--- config.mk ---
export PLATFORM = asap7
export DESIGN_NAME = bootrom_port_arb_flat
export DESIGN_NICKNAME = d
export VERILOG_FILES = /design/src/rtl/bootrom_port_arb_if.sv /design/src/rtl/bootrom_port_arb.sv /design/src/flat_wrapper.sv
export SDC_FILE = /design/constraint.sdc
export NUM_CORES = 1
export LEC_CHECK = 0
export ABC_AREA = 1
export BUFFER_PORTS_ARGS = -buffer_cell BUFx2_ASAP7_75t_R
export CAP_MARGIN = 15
export CELL_PAD_IN_SITES_DETAIL_PLACEMENT = 0
export CELL_PAD_IN_SITES_GLOBAL_PLACEMENT = 1
export CORE_UTILIZATION = 39
export CORNER = WC
export DETAILED_ROUTE_END_ITERATION = 6
export GPL_TIMING_DRIVEN = 0
export PLACE_DENSITY_LB_ADDON = 0.2
export RECOVER_POWER = 25
export SLEW_MARGIN = 10
export SYNTH_ARGS = -nofsm -noshare
export SYNTH_HDL_FRONTEND = slang
export SYNTH_SLANG_ARGS = --single-unit
--- constraint.sdc ---
# times in ps, capacitances in fF
create_clock -name clk -period 500 [get_ports clk]
set_input_delay 75 -clock clk [delete_from_list [all_inputs] [get_ports clk]]
set_output_delay 75 -clock clk [all_outputs]
set_load 5 [all_outputs]
--- src/rtl/bootrom_port_arb_if.sv ---
// Bootrom port-B sharing bus: core read port, byte loader port and the ROM port-B pins.
// No storage; pure signal bundle.
// The slave modport is the arbiter; the master modport is the requesters plus the ROM.
interface bootrom_port_arb_if #(
    parameter int ADDR_W = 16
);
    logic              d_req_i;
    logic [ADDR_W-1:0] d_addr_i;
    logic              d_gnt_o;
    logic              d_rvalid_o;
    logic [31:0]       d_rdata_o;
    logic              ld_start_i;
    logic [ADDR_W-1:0] ld_base_i;
    logic              ld_byte_vld_i;
    logic [7:0]        ld_byte_i;
    logic              ld_byte_rdy_o;
    logic              ld_busy_o;
    logic [ADDR_W-1:0] ld_cnt_o;
    logic              rom_enb_o;
    logic [ADDR_W-1:0] rom_addrb_o;
    logic              rom_wen_o;
    logic [31:0]       rom_din_o;
    logic [31:0]       rom_doutb_i;

    modport slave (
        input  d_req_i, d_addr_i, ld_start_i, ld_base_i, ld_byte_vld_i, ld_byte_i, rom_doutb_i,
        output d_gnt_o, d_rvalid_o, d_rdata_o, ld_byte_rdy_o, ld_busy_o, ld_cnt_o,
               rom_enb_o, rom_addrb_o, rom_wen_o, rom_din_o
    );

    modport master (
        output d_req_i, d_addr_i, ld_start_i, ld_base_i, ld_byte_vld_i, ld_byte_i, rom_doutb_i,
        input  d_gnt_o, d_rvalid_o, d_rdata_o, ld_byte_rdy_o, ld_busy_o, ld_cnt_o,
               rom_enb_o, rom_addrb_o, rom_wen_o, rom_din_o
    );
endinterface

--- src/rtl/bootrom_port_arb.sv ---
// Shares bootrom port B between core data reads and a byte-stream loader (round-robin).
// Latency: grant is combinational; read data valid one cycle after grant.
// Backpressure: read req held until granted; loader rdy drops while a full word awaits write.
module bootrom_port_arb #(
    parameter int ADDR_W = 16
) (
    input logic                clk,
    input logic                rst,
    bootrom_port_arb_if.slave  bus
);
    typedef enum logic {
        L_COLLECT = 1'b0,
        L_WRITE   = 1'b1
    } ld_state_t;

    ld_state_t         state_q, state_d;
    logic [1:0]        byte_idx_q;
    logic [31:0]       word_q;
    logic [ADDR_W-1:0] wr_addr_q;
    logic [ADDR_W-1:0] cnt_q;
    logic              last_wr_q;   // 1: last grant went to the loader write
    logic              rvalid_q;

    logic rd_req, wr_req, rd_gnt, wr_gnt;
    logic ld_rdy, byte_acc;

    // Requests and round-robin grant; start masks the loader write, reset masks everything.
    always_comb begin
        rd_req   = bus.d_req_i & ~rst;
        wr_req   = (state_q == L_WRITE) & ~bus.ld_start_i & ~rst;
        rd_gnt   = rd_req & (~wr_req | last_wr_q);
        wr_gnt   = wr_req & (~rd_req | ~last_wr_q);
        ld_rdy   = (state_q == L_COLLECT) & ~bus.ld_start_i & ~rst;
        byte_acc = bus.ld_byte_vld_i & ld_rdy;
    end

    // Loader next-state: collect four bytes, then hold until the write is granted.
    always_comb begin
        state_d = state_q;
        if (bus.ld_start_i) begin
            state_d = L_COLLECT;
        end else begin
            case (state_q)
                L_COLLECT: if (byte_acc && byte_idx_q == 2'd3) state_d = L_WRITE;
                L_WRITE:   if (wr_gnt) state_d = L_COLLECT;
                default:   state_d = L_COLLECT;
            endcase
        end
    end

    // Loader state register.
    always_ff @(posedge clk) begin
        if (rst) state_q <= L_COLLECT;
        else     state_q <= state_d;
    end

    // Word packing, write address / count, arbitration history and read-valid pipeline.
    always_ff @(posedge clk) begin
        if (rst) begin
            byte_idx_q <= 2'd0;
            word_q     <= 32'd0;
            wr_addr_q  <= '0;
            cnt_q      <= '0;
            last_wr_q  <= 1'b0;
            rvalid_q   <= 1'b0;
        end else begin
            rvalid_q <= rd_gnt;
            if (rd_gnt || wr_gnt) last_wr_q <= wr_gnt;
            if (bus.ld_start_i) begin
                wr_addr_q  <= bus.ld_base_i;
                cnt_q      <= '0;
                byte_idx_q <= 2'd0;
            end else begin
                if (byte_acc) begin
                    word_q[{byte_idx_q, 3'b000} +: 8] <= bus.ld_byte_i;
                    byte_idx_q <= byte_idx_q + 2'd1;
                end
                if (wr_gnt) begin
                    wr_addr_q <= wr_addr_q + 1'b1;
                    cnt_q     <= cnt_q + 1'b1;
                end
            end
        end
    end

    // Output drive: port B follows the winner; everything forced low while in reset.
    always_comb begin
        bus.d_gnt_o       = rd_gnt;
        bus.d_rvalid_o    = rvalid_q & ~rst;
        bus.d_rdata_o     = (rvalid_q & ~rst) ? bus.rom_doutb_i : 32'd0;
        bus.ld_byte_rdy_o = ld_rdy;
        bus.ld_busy_o     = ~rst & ((byte_idx_q != 2'd0) | (state_q == L_WRITE));
        bus.ld_cnt_o      = rst ? '0 : cnt_q;
        bus.rom_enb_o     = 1'b0;
        bus.rom_wen_o     = 1'b0;
        bus.rom_addrb_o   = '0;
        bus.rom_din_o     = 32'd0;
        if (rd_gnt) begin
            bus.rom_enb_o   = 1'b1;
            bus.rom_addrb_o = bus.d_addr_i;
        end else if (wr_gnt) begin
            bus.rom_wen_o   = 1'b1;
            bus.rom_addrb_o = wr_addr_q;
            bus.rom_din_o   = word_q;
        end
    end
endmodule
--- src/flat_wrapper.sv ---
// flat-port wrapper written by rule: the top's interface ports become plain ports
module bootrom_port_arb_flat 
#(
    parameter int ADDR_W = 16
)
  (clk, rst, bus_d_req_i, bus_d_addr_i, bus_ld_start_i, bus_ld_base_i, bus_ld_byte_vld_i, bus_ld_byte_i, bus_rom_doutb_i, bus_d_gnt_o, bus_d_rvalid_o, bus_d_rdata_o, bus_ld_byte_rdy_o, bus_ld_busy_o, bus_ld_cnt_o, bus_rom_enb_o, bus_rom_addrb_o, bus_rom_wen_o, bus_rom_din_o);
  bootrom_port_arb_if #(.ADDR_W(ADDR_W)) bus_i ();
  input logic clk;
  input logic rst;
  input wire logic [$bits(bus_i.d_req_i)-1:0] bus_d_req_i;
  input wire logic [$bits(bus_i.d_addr_i)-1:0] bus_d_addr_i;
  input wire logic [$bits(bus_i.ld_start_i)-1:0] bus_ld_start_i;
  input wire logic [$bits(bus_i.ld_base_i)-1:0] bus_ld_base_i;
  input wire logic [$bits(bus_i.ld_byte_vld_i)-1:0] bus_ld_byte_vld_i;
  input wire logic [$bits(bus_i.ld_byte_i)-1:0] bus_ld_byte_i;
  input wire logic [$bits(bus_i.rom_doutb_i)-1:0] bus_rom_doutb_i;
  output wire logic [$bits(bus_i.d_gnt_o)-1:0] bus_d_gnt_o;
  output wire logic [$bits(bus_i.d_rvalid_o)-1:0] bus_d_rvalid_o;
  output wire logic [$bits(bus_i.d_rdata_o)-1:0] bus_d_rdata_o;
  output wire logic [$bits(bus_i.ld_byte_rdy_o)-1:0] bus_ld_byte_rdy_o;
  output wire logic [$bits(bus_i.ld_busy_o)-1:0] bus_ld_busy_o;
  output wire logic [$bits(bus_i.ld_cnt_o)-1:0] bus_ld_cnt_o;
  output wire logic [$bits(bus_i.rom_enb_o)-1:0] bus_rom_enb_o;
  output wire logic [$bits(bus_i.rom_addrb_o)-1:0] bus_rom_addrb_o;
  output wire logic [$bits(bus_i.rom_wen_o)-1:0] bus_rom_wen_o;
  output wire logic [$bits(bus_i.rom_din_o)-1:0] bus_rom_din_o;
  assign bus_i.d_req_i = bus_d_req_i;
  assign bus_i.d_addr_i = bus_d_addr_i;
  assign bus_i.ld_start_i = bus_ld_start_i;
  assign bus_i.ld_base_i = bus_ld_base_i;
  assign bus_i.ld_byte_vld_i = bus_ld_byte_vld_i;
  assign bus_i.ld_byte_i = bus_ld_byte_i;
  assign bus_i.rom_doutb_i = bus_rom_doutb_i;
  assign bus_d_gnt_o = bus_i.d_gnt_o;
  assign bus_d_rvalid_o = bus_i.d_rvalid_o;
  assign bus_d_rdata_o = bus_i.d_rdata_o;
  assign bus_ld_byte_rdy_o = bus_i.ld_byte_rdy_o;
  assign bus_ld_busy_o = bus_i.ld_busy_o;
  assign bus_ld_cnt_o = bus_i.ld_cnt_o;
  assign bus_rom_enb_o = bus_i.rom_enb_o;
  assign bus_rom_addrb_o = bus_i.rom_addrb_o;
  assign bus_rom_wen_o = bus_i.rom_wen_o;
  assign bus_rom_din_o = bus_i.rom_din_o;
  bootrom_port_arb #(.ADDR_W(ADDR_W)) u_core (.clk(clk), .rst(rst), .bus(bus_i));
endmodule
==> flow_metrics.env, run 1 <==
export IMPL_vias=5220
export IMPL_grt_ovfl_total=0
export IMPL_synth_distinct_cells=34
export IMPL_worstPathRequired_ps=425
export IMPL_hold_path_class="primary input to register"
export IMPL_slew_violations=0
export IMPL_wl_m2_um=694
export IMPL_max_slew_margin_rel=0.6752
export IMPL_yosysWarnings=1
export IMPL_start_kind="register"
export IMPL_most_common_layout_cells="BUFx2, NOR2x1, DFFHQNx1"
export IMPL_fin_util=0.5192
export IMPL_synth_ff_latch_count=69
export IMPL_startpoint="u_core.last_wr_q"
export IMPL_die_h_um=14.91
export IMPL_wl_m4_um=129
export IMPL_die_x_um=14.91
export IMPL_drt_wl_total_mm=1.557
export IMPL_synth_nets=624
export IMPL_cp_arrival_ps=422
export IMPL_dieArea_um2=222.2
export IMPL_grt_pass1_wl_mm=2.455
export IMPL_p_total_uw=271.0
export IMPL_final_common_cell="BUFx2"
export IMPL_power_leakage_uw=1.212
export IMPL_areaGrowthSynthToFinish_pct=30.37
export IMPL_min_period_over_period=0.9943
export IMPL_cp_max_fo=7
export IMPL_design_area_um2=84.68
export IMPL_synthTopCellsByArea="DFFHQNx1, NOR2x1, AOI21x1"
export IMPL_rsz0062_at_grt="yes"
export IMPL_multi_input_area_um2=38.59
export IMPL_hp_start="bus_ld_base_i[5]"
export IMPL_io_pins=179
export IMPL_hpwl_mm=1.234
export IMPL_wl_per_cell_um=1.845
export IMPL_placed_area_um2=80.53
export IMPL_cts_sinks=69
export IMPL_synth_top_area_share=0.3098
export IMPL_m3_wirelength_um=656
export IMPL_cts_root_buffer="BUFx4"
export IMPL_synth_largest_area_cell="DFFHQNx1"
export IMPL_ff_latch_area_um2=20.12
export IMPL_setup_tns_ps=0
export IMPL_pwr_density_cell_nw_per_um2=3201
export IMPL_start_util=0.3983
export IMPL_cts_tree="built"
export IMPL_timing_rr_start="u_core.wr_addr_q[0]"
export IMPL_status="finished, final reports clean"
export IMPL_cts_buffers=9
export IMPL_finalHoldViolCount=0
export IMPL_final_setup_skew_ps=6.032
export IMPL_ant_nets=0
export IMPL_route_detailed_drc=0
export IMPL_tightest_slew_ps=103.9
export IMPL_grt_max_degree=12
export IMPL_antenna_cells=0
export IMPL_final_nets=824
export IMPL_setup_violations=0
export IMPL_drive_gt1_frac=0.4533
export IMPL_place_gp_congestion=0.5440
export IMPL_fmax_mhz=2011
export IMPL_clkLatencyLatePin_ps=91
export IMPL_syn_area_per_cell_um2=0.1187
export IMPL_path_class="register to primary output"
export IMPL_clkTransAtPathRegs_ps=33
export IMPL_drtIter0Drc=81
export IMPL_clock_path_buffers=2
export IMPL_avgViaCountPerCell=6.185
export IMPL_synthCells=547
export IMPL_ys_seq_area_frac=0.3098
export IMPL_dr_pass1_iters=3
export IMPL_port_buffers=176
export IMPL_grt_pass1_vias=5012
export IMPL_h_tree_depth=3
export IMPL_grt_total_usage=0.08563
export IMPL_maxCapViolations=0
export IMPL_synth_area_um2=64.95
export IMPL_fillers=905
export IMPL_placementRows=47
export IMPL_ir_drop_uv=1109
export IMPL_finalCriticalPeriod_ps=497.2
export IMPL_end_kind="primary output"
export IMPL_coreArea_um2=163.1
==> metal layers <==
layer  vias to the layer above  share of wire  track usage
M6                           0              0            0
M1                        2132              -            -
M3                         296           0.42       0.1492
M7                           -              0            0
M5                           0          0.049      0.03707
M2                        2718           0.45       0.2099
M4                          74          0.083      0.02545
==> worst paths after layout <==
kind / endpoint / slack (ps) / cells after the start
min reg2reg: u_core.cnt_q[13] / 89 / 1
max reg2reg: u_core.wr_addr_q[8] / 86 / 7
max: bus_rom_addrb_o[3] / 3 / 7
min: u_core.wr_addr_q[5] / 13 / 3
==> cells by family (layout without fill, tap and decap cells) <==
kind of cell | after synthesis | after routing | share of synthesized area
AND/OR/NAND/NOR | 233 | 233 | 0.3385
AO/OA/AOI/OAI | 142 | 142 | 0.2480
flip-flops | 69 | 69 | 0.3098
XOR/XNOR | 2 | 2 | 0.004938
buffers and inverters | 101 | 304 | 0.09877
==> worst max-delay path, stage by stage, from the launching register on <==
cell and delay (ps):
DFFHQNx1 97, INVx2 25, NAND3x2 33, NAND2x2 23, AND3x4 45, BUFx6f 34, AO22x2 42, BUFx6f 30
==> Yosys cell counts (all sizes together) <==
cell	count
NOR3	2
XNOR2	1
AND4	1
AND2	52
AOI22	10
OR3	3
AO21	29
NOR2	107
AO22	12
OAI21	20
AOI211	1
OA211	2
AOI21	50
NAND3	6
OA21	18
INV	67
BUF	34
DFFHQN	69
XOR2	1
OR2	1
AND3	12
NAND2	49
==> repair_timing <==
action                                  4_1_cts  5_1_grt
hold buffers                                  0        0
endpoints found under the setup margin       51       49
pin swaps                                     3        6
gates resized for setup                      53        7
cloned                                        0        1
setup buffers                                11        1
==> stage by stage <==
step / worst slack [ps] / hold slack (ps) / instances
2_1_floorplan: 68.47 / 79.93 / 547
3_3_place_gp: 22.49 / 87.55 / 817
3_5_place_dp: 22.79 / 89.39 / 817
4_1_cts: -1.106 / 8.630 / 842
5_1_grt: -18.13 / 5.123 / 844
6_report: 2.832 / 13.28 / 844
==> where the power goes <==
part / internal [uW] / total, uW / switching [uW]
Sequential: 131 / 134 / 2.44
Combinational: 21.7 / 48.5 / 25.8
Clock: 45.5 / 88.6 / 43.1
==> state kept, by name, summed over array words and instances, names as in the netlist <==
register	cells
u_core.state_q	1
u_core.cnt_q	16
u_core.rvalid_q	1
u_core.byte_idx_q	2
u_core.last_wr_q	1
u_core.word_q	32
u_core.wr_addr_q	16
==> cell type report <==
cell class,instances,area share
multi-input cells,377,0.4558
flip-flops and latches,69,0.2376
repair buffers,189,0.1763
plain buffers,34,0.04356
inverters,67,0.03512
well taps,94,0.03237
clock buffers,14,0.01928
Power figures use the tool's default switching activity.
==> run 2: changes to the inputs <==
- CORE_UTILIZATION: 39 -> 35
- clock period: 500 -> 405 ps (I/O delays scaled with it)
==> run 2 against run 1 <==
Compared with the run above: the run now ends with setup timing unresolved; via count rose by 2.0%; combinational power rose by 38%; count of clock-buffer cells in the layout did not move; non-clock buffer count rose by 24; largest cell class unchanged; utilization fell by 2.1 points; clock skew rose by 0.14 ps; first-iteration DRC count rose by 22%; die area rose by 9.9%; total power rose by 28%; worst setup slack got worse by 72 ps.
==> flow_metrics.env, run 2 (same netlist as run 1, synthesis figures left out) <==
export IMPL_status="finished with violations"
export IMPL_violations="setup timing"
export IMPL_cts_sinks=69
export IMPL_hpwl_mm=1.275
export IMPL_drt_wl_total_mm=1.678
export IMPL_final_setup_skew_ps=6.174
export IMPL_most_common_layout_cells="BUFx2, NOR2x1, DFFHQNx1"
export IMPL_m3_wirelength_um=771
export IMPL_placedCellCount=823
export IMPL_design_area_um2=91.15
export IMPL_finalHoldViolCount=0
export IMPL_dieArea_um2=244.0
export IMPL_final_cells=876
export IMPL_route_detailed_drc=0
export IMPL_worstPathRequired_ps=344
export IMPL_dr_pass1_iters=2
export IMPL_min_period_over_period=1.170
export IMPL_drtIter0Drc=99
export IMPL_max_slew_margin_rel=0.6131
export IMPL_fin_util=0.4982
export IMPL_final_nets=848
export IMPL_cts_buffers=9
export IMPL_slew_violations=0
export IMPL_cts_root_buffer="BUFx4"
export IMPL_wl_per_cell_um=1.916
export IMPL_io_pins=179
export IMPL_path_class="register to primary output"
export IMPL_place_gp_congestion=0.5534
export IMPL_largest_register="u_core.word_q"
export IMPL_placed_area_um2=80.70
export IMPL_power_leakage_uw=1.445
export IMPL_grt_pass1_vias=5260
export IMPL_placementRows=50
export IMPL_start_kind="register"
export IMPL_antenna_cells=0
export IMPL_wl_m4_um=112
export IMPL_final_common_cell="BUFx2"
export IMPL_ant_nets=0
export IMPL_avgViaCountPerCell=6.080
export IMPL_end_kind="primary output"
export IMPL_pwr_density_cell_nw_per_um2=3810
export IMPL_reg_top3="u_core.word_q (32), u_core.cnt_q (16), u_core.wr_addr_q (16)"
export IMPL_drive_gt1_frac=0.4820
export IMPL_setup_tns_ps=-3081
export IMPL_tightest_slew_ps=123.8
export IMPL_fmax_mhz=2110
export IMPL_grt_max_degree=12
export IMPL_start_util=0.3550
export IMPL_coreArea_um2=183.0
export IMPL_grt_pass1_wl_mm=2.570
export IMPL_maxCapViolations=0
export IMPL_vias=5326
export IMPL_largest_register_ffs=32
export IMPL_cp_max_fo=8
export IMPL_grt_ovfl_total=0
export IMPL_h_tree_depth=3
export IMPL_clkLatencyLatePin_ps=93
export IMPL_cts_tree="built"
export IMPL_wl_m2_um=696
export IMPL_fillers=992
export IMPL_port_buffers=176
export IMPL_pre_cts_slack_ps=-43.84
export IMPL_cp_arrival_ps=413
export IMPL_clock_path_buffers=2
export IMPL_ir_drop_uv=1611
export IMPL_rsz0062_at_grt="yes"
export IMPL_hold_path_class="primary input to register"
export IMPL_grt_total_usage=0.08206
export IMPL_areaGrowthSynthToFinish_pct=40.34
export IMPL_setup_violations=66
export IMPL_die_h_um=15.62
export IMPL_die_x_um=15.62
export IMPL_finalCriticalPeriod_ps=473.9
export IMPL_clkTransAtPathRegs_ps=34
export IMPL_setup_ws_ps=-68.91
## run 2: cell count changes in the layout (fill, tap and decap cells not counted), moves of 2 or more
| cell | previous run | this run |
|---|---|---|
| NAND2x2 | 3 | 5 |
| NOR2x1 | 100 | 95 |
| BUFx6f | 27 | 44 |
| INVx2 | 1 | 3 |
| NOR2x2 | 7 | 12 |
| BUFx2 | 185 | 147 |
| NAND2x1 | 46 | 44 |
| BUFx12f | 1 | 8 |
| BUFx3 | 9 | 47 |
| AND2x4 | 1 | 16 |
| AND2x2 | 51 | 36 |
## run 2: path summary, 6_finish.rpt
check                              to  slack [ps]        startpoint  depth (start not counted)
hold reg to reg      u_core.cnt_q[13]          88  u_core.cnt_q[13]                          1
setup / recovery  bus_rom_addrb_o[12]         -69  u_core.last_wr_q                          7
setup reg to reg    u_core.word_q[23]          -8    u_core.state_q                          7
hold / removal    u_core.wr_addr_q[5]          10    bus_ld_start_i                          3
## run 2: what timing repair did
action                     4_1_cts  5_1_grt
setup buffers                   18        4
cloned                           1        3
hold buffers                    12        0
setup endpoints to repair       81       89
hold endpoints to repair        12        0
pin swaps                       19        4
resized for setup              140       72
## run 2: final cells by class
type | instances | area (um^2) | area share
Buffer | 34 | 4.301 | 0.04718
Sequential cell | 69 | 20.12 | 0.2207
Timing Repair Buffer | 213 | 19.19 | 0.2105
Clock buffer | 14 | 1.633 | 0.01791
Multi-Input combinational cell | 377 | 39.88 | 0.4375
Tap cell | 100 | 2.916 | 0.03199
Clock inverter | 2 | 0.1458 | 0.001599
Inverter | 67 | 2.974 | 0.03263
## run 2: routing by layer
metal | GRT usage | share of wire | vias to the layer above
M7 | 0 | 0 | -
M6 | 0 | 0 | 0
M5 | 0.03733 | 0.059 | 0
M4 | 0.02351 | 0.067 | 99
M3 | 0.1568 | 0.46 | 269
M2 | 0.1843 | 0.41 | 2776
M1 | - | - | 2182
## run 2: critical path, cell delays in order, from the launching register on
cell and delay, ps:
DFFHQNx1 92, INVx2 22, NAND3x1 23, NAND2x2 31
BUFx6f 45, NOR2x1 32, AO21x1 40, BUFx3 36
## run 2: where the power goes
group          switching (uW)  leakage (uW)  internal, uW
Sequential               3.18         0.178           162
Combinational            33.9          1.24          31.9
Clock                    57.1        0.0302          57.8
Total                    94.2          1.45           252
## run 2: per-stage QoR
step           power, uW  hold slack (ps)
6_report           347.3            9.779
5_1_grt            357.5            3.537
4_1_cts            346.2            5.408
3_5_place_dp       228.2            88.07
3_3_place_gp       227.7            87.90
2_1_floorplan      209.2            65.68
